==> src/rtl/switch_code_decoder.sv <==
// switch_code_decoder
//   Receive-side decoder for the 2-bit switch line code. Symbol 1 carries a
//   0 bit, 3 carries a 1 bit, 0 is idle and 2 is illegal. Data bits are
//   deserialised LSB-first into WIDTH-bit words, and each finished word is
//   offered on a valid/ready output port. Framing errors (idle mid-word) and
//   illegal symbols raise a one-cycle err pulse and bump a saturating counter.
//
// Ports
//   clk        rising-edge clock
//   rst        synchronous active-high reset
//   sym_valid  sym carries a symbol this cycle
//   sym        line symbol (1=bit0, 3=bit1, 0=idle, 2=illegal)
//   sym_ready  decoder accepts a symbol this cycle (IDLE/RECV)
//   out_valid  out_data holds a completed word (HOLD)
//   out_ready  downstream accepts the word
//   out_data   decoded word, bit 0 = first received bit
//   err        one-cycle error pulse (ERR)
//   err_count  saturating error count
//   busy       word partially received or held (RECV/HOLD)
module switch_code_decoder #(
  parameter int WIDTH = 8
) (
  input  logic             clk,
  input  logic             rst,
  input  logic             sym_valid,
  input  logic [1:0]       sym,
  output logic             sym_ready,
  output logic             out_valid,
  input  logic             out_ready,
  output logic [WIDTH-1:0] out_data,
  output logic             err,
  output logic [7:0]       err_count,
  output logic             busy
);

  localparam int CNT_W = $clog2(WIDTH + 1);
  localparam logic [CNT_W-1:0] LAST = CNT_W'(WIDTH - 1);

  typedef enum logic [1:0] {
    S_IDLE,
    S_RECV,
    S_HOLD,
    S_ERR
  } state_t;

  state_t           state, state_nxt;
  logic [WIDTH-1:0] shreg;
  logic [CNT_W-1:0] count;

  logic accepted;
  logic is_data;
  logic is_illegal;
  logic last_bit;
  logic [WIDTH-1:0] shreg_ins;

  // Symbols 1 and 3 both have bit 0 set; bit 1 then carries the data value.
  assign accepted   = sym_valid && sym_ready;
  assign is_data    = sym[0];
  assign is_illegal = (sym == 2'h2);
  assign last_bit   = (count == LAST);
  assign shreg_ins  = shreg | (WIDTH'(sym[1]) << count);

  assign sym_ready = (state == S_IDLE) || (state == S_RECV);
  assign out_valid = (state == S_HOLD);
  assign err       = (state == S_ERR);
  assign busy      = (state == S_RECV) || (state == S_HOLD);

  // NOTE: sequential state uses non-blocking assignments so every register
  // samples pre-edge values, independent of block ordering.
  always_ff @(posedge clk) begin
    if (rst) state <= S_IDLE;
    else     state <= state_nxt;
  end

  // NOTE: state_nxt takes a default before the case so no path leaves it
  // unassigned, which would otherwise infer a latch.
  always_comb begin
    state_nxt = state;
    unique case (state)
      S_IDLE: begin
        if (accepted) begin
          if (is_data)         state_nxt = S_RECV;
          else if (is_illegal) state_nxt = S_ERR;
        end
      end
      S_RECV: begin
        if (accepted) begin
          if (!is_data)      state_nxt = S_ERR;  // idle = framing error
          else if (last_bit) state_nxt = S_HOLD;
        end
      end
      S_HOLD: if (out_ready) state_nxt = S_IDLE;
      S_ERR:  state_nxt = S_IDLE;
      default: state_nxt = S_IDLE;
    endcase
  end

  always_ff @(posedge clk) begin
    if (rst) begin
      shreg     <= '0;
      count     <= '0;
      out_data  <= '0;
      err_count <= '0;
    end else begin
      if (state_nxt == S_ERR && err_count != 8'hFF)
        err_count <= err_count + 8'd1;

      // shreg and count are zero whenever IDLE is entered, so the first
      // bit lands at position 0 through the same insert path as the rest.
      if (accepted && is_data) begin
        if (last_bit) begin
          out_data <= shreg_ins;
          shreg    <= '0;
          count    <= '0;
        end else begin
          shreg <= shreg_ins;
          count <= count + 1'b1;
        end
      end else if (state_nxt == S_ERR || state_nxt == S_IDLE) begin
        shreg <= '0;
        count <= '0;
      end
    end
  end

endmodule

==> config.mk <==
export PLATFORM = asap7
export DESIGN_NAME = switch_code_decoder
export DESIGN_NICKNAME = d
export VERILOG_FILES = /design/src/rtl/switch_code_decoder.sv
export SDC_FILE = /design/constraint.sdc
export NUM_CORES = 1
export LEC_CHECK = 0
export ABC_AREA = 1
export ABC_CLOCK_PERIOD_IN_PS = 256
export BUFFER_PORTS_ARGS = -buffer_cell BUFx2_ASAP7_75t_R
export CORE_MARGIN = 1
export CORE_UTILIZATION = 45
export CORNER = BC
export DETAILED_ROUTE_END_ITERATION = 16
export GPL_TIMING_DRIVEN = 1
export MAX_ROUTING_LAYER = M5
export PLACE_DENSITY = 0.71
export SLEW_MARGIN = 20
export SYNTH_ARGS = -nofsm -noshare
export SYNTH_HDL_FRONTEND = slang
export SYNTH_SLANG_ARGS = --single-unit
==> constraint.sdc <==
# times in ps, capacitances in fF
create_clock -name clk -period 256 [get_ports clk]
set_clock_uncertainty 5 [all_clocks]
set_input_delay 51.2 -clock clk [delete_from_list [all_inputs] [get_ports clk]]
set_output_delay 51.2 -clock clk [all_outputs]
set_load 2 [all_outputs]
==> run summary <==
Status -> complete, no violations
Cell breakdown of the critical path -> INVx2 -> NOR2x1 -> OR2x2 -> BUFx2
Post-layout utilization of the core -> 54.43%
Post-DR wirelength/cell -> 1.328 µm
Routability Congestion -> 0.5314
Crit path arrival time -> 169 ps
Antenna Nets Post-Route -> 0
Area of the die -> 90.65 µm²
Worst-case headroom to the max-slew limit -> 69.76%
Hold Vio Cnt, Final -> 0
Clock buffer count from CTS -> 5
Effective utilization at floorplan -> 46.86%
Avg Inst Size Synth -> 0.1260 µm²
Number of standard-cell rows in the floorplan -> 27
Sinks on the clock net -> 30
Maximum cell stage delay along the critical path -> 64 ps
Number of buffers inserted to repair setup after CTS -> 0
#FFs+latches synth -> 30
Sum of buffers and inverters on the critical path -> 2
Via density -> 5.662
DRC violation count after routing -> 0
Total negative slack for setup checks -> 0 ps
Area of all placed cells without fillers -> 29.57 µm²
Die Wd -> 9.521 µm
Vias post-DR -> 1625
Global routing usage summed across all routing layers -> 7.570%
CTS tree -> done
Sequential cell area fraction in the yosys report -> 34.36%
Count of input and output buffers -> 25
Final Cycle Share -> 88.15%
Kind of capture point of the worst setup path -> primary output
Period minus WS final -> 225.7 ps
Antenna Diode Count -> 0
Synthesized netlist net count -> 208
Area leader, netlist -> DFFHQNx1
Post-route setup slack -> 30.33 ps
Startpoint-to-endpoint class of the critical path -> register to primary output
Number of setup violations in the final report -> 0
Unique cell type count in the Yosys netlist -> 25
Worst-path clk slew -> 23 ps
Global-route wire length before repair -> 677 µm
Final nets -> 238
Top area cells in the synthesized netlist -> DFFHQNx1, AOI21x1, INVx1
Total congestion overflow after global routing -> 0
Mapped cell area -> 25.46 µm²
Max frequency -> 4431 MHz
Transition time at the pin with the least slew margin -> 96.78 ps
Maximum number of buffers from clock root to sink -> 2
Worst setup slack after placement -> 38.46 ps
Maximum number of pins on one net before global-route repair -> 17
Maximum fanout along the worst path -> 6
Critical path launch point type -> register
Number of instances in the synthesized netlist -> 202
Number of buffers added to fix hold violations after cts -> 0
RSZ-0062 raised after global routing -> false
Share of layout cells above drive strength 1 -> 33.48%
CTS Root Cell -> BUFx2
Drt pass-1 iters -> 2
Slowest cell on the critical path -> DFFHQNx1
Post-detailed-placement half-perimeter wirelength -> 298.5 µm
Total wire length -> 381 µm
Number of global-route vias before repair -> 1541
Yosys warns -> 1
Die height -> 9.521 µm
Class of the most critical hold timing path -> register to register
Count of pins on the block boundary -> 26
Family of cells with the greatest summed delay on the critical path -> flip-flops
Worst VDD drop -> 0.002282 V
Synthesis-to-finish area growth -> 16.15%
Slew Viols, Final -> 0
Area after detailed placement -> 28.66 µm²
Clock insertion delay at the later pin of the skew report -> 37 ps
Critical path data required time -> 200 ps
Std-Cell Core Area -> 54.33 µm²
CTS H-Tree Depth -> 2
Share of the synthesized area in the top cell type -> 34.36%
Fillers -> 315
Total power -> 0.3760 mW
Total power per unit cell area -> 12720 nW/µm²
Iter 0 DRT Violations -> 21
Gates resized, CTS repair -> 0
Leakage -> 18.48 nW
Max_cap viols -> 0
[stage by stage]
| stage | hold WS (ps) | instances |
|---|---|---|
| floorplan | 29.31 | 202 |
| finish | 31.56 | 287 |
| detailed placement | 31.33 | 279 |
| CTS | 31.75 | 287 |
| global route | 32.15 | 287 |
| global placement | 31.00 | 279 |
[layer usage]
layer  routed length (µm)  vias up  GRT usage, %
M1                      -      701             -
M2                    166      854         13.53
M3                    174       49         10.57
M4                     26       21         2.526
M5                     14        0         1.823
M6                      0        0             -
M7                      0        -             -
[path summary, 6_finish.rpt]
path	from	to	slack (ps)	cells after the start
worst max-delay path	state[1]$_SDFF_PP0_	busy	30	4
worst min-delay path	shreg[1]$_SDFFE_PP0P_	out_data[1]$_SDFFE_PP0P_	32	1
worst max register to register	state[1]$_SDFF_PP0_	shreg[6]$_SDFFE_PP0P_	35	7
worst min register to register	shreg[1]$_SDFFE_PP0P_	out_data[1]$_SDFFE_PP0P_	32	1
[synth_stat cells]
master	count
NAND3x1	5
XOR2x2	6
OR2x2	2
AO21x1	11
INVx4	1
NOR2x1	8
INVx1	35
BUFx2	3
OA211x2	2
NAND2x1	17
NAND3x2	1
INVx2	3
OR4x1	1
AND2x2	2
AOI211x1	1
OAI21x1	13
INVx3	1
AOI21x1	23
BUFx6f	1
NAND2x2	7
DFFHQNx1	30
AND3x1	11
AND2x4	1
OA21x2	9
NOR2x2	8
[layout by cell type, fill, tap and decap left out, types with 3 or more instances in the layout]
| cell | netlist | routed |
|---|---|---|
| AO21x1 | 11 | 11 |
| INVx1 | 35 | 35 |
| NOR2x1 | 8 | 8 |
| NOR2x2 | 8 | 8 |
| NAND2x1 | 17 | 17 |
| NAND3x1 | 5 | 5 |
| OA21x2 | 9 | 9 |
| DFFHQNx1 | 30 | 30 |
| AOI21x1 | 23 | 23 |
| INVx2 | 3 | 3 |
| BUFx2 | 3 | 30 |
| NAND2x2 | 7 | 7 |
| XOR2x2 | 6 | 6 |
| AND3x1 | 11 | 11 |
| OAI21x1 | 13 | 13 |
[logic make-up after synthesis]
family | Yosys count | share of synthesized area, %
flops | 30 | 34.36
simple gates | 63 | 27.61
buf+inv | 44 | 8.763
compound gates | 59 | 25.49
xor+xnor | 6 | 3.780
[flip-flops by register name, indices dropped and copies added (netlist names)]
name / cells
state: 2
shreg: 8
err_count: 8
out_data: 8
count: 4
[cell type report]
| cell class | count | area, µm² | area share [%] |
|---|---|---|---|
| multi-input combinational | 128 | 14.48 | 48.96 |
| sequential | 30 | 8.748 | 29.59 |
| timing repair buffer | 27 | 1.997 | 6.755 |
| inverter | 40 | 1.866 | 6.312 |
| tap | 54 | 1.575 | 5.325 |
| clock buffer | 7 | 0.8311 | 2.811 |
| clock inverter | 1 | 0.07290 | 0.2465 |
[worst reg2reg max path, delay by kind of cell, from the launching register on]
kind / cells / stage delay (ps)
buffers and inverters: 1 / 15
AO/OA/AOI/OAI: 2 / 32
AND/OR/NAND/NOR: 4 / 94
flip-flops: 1 / 64
[power breakdown]
group          internal (mW)  switching (mW)
registers              0.178         0.00397
logic                 0.0144          0.0341
clock network         0.0808          0.0644
total                  0.273           0.103
No activity file was read; power rests on OpenSTA's default activity.
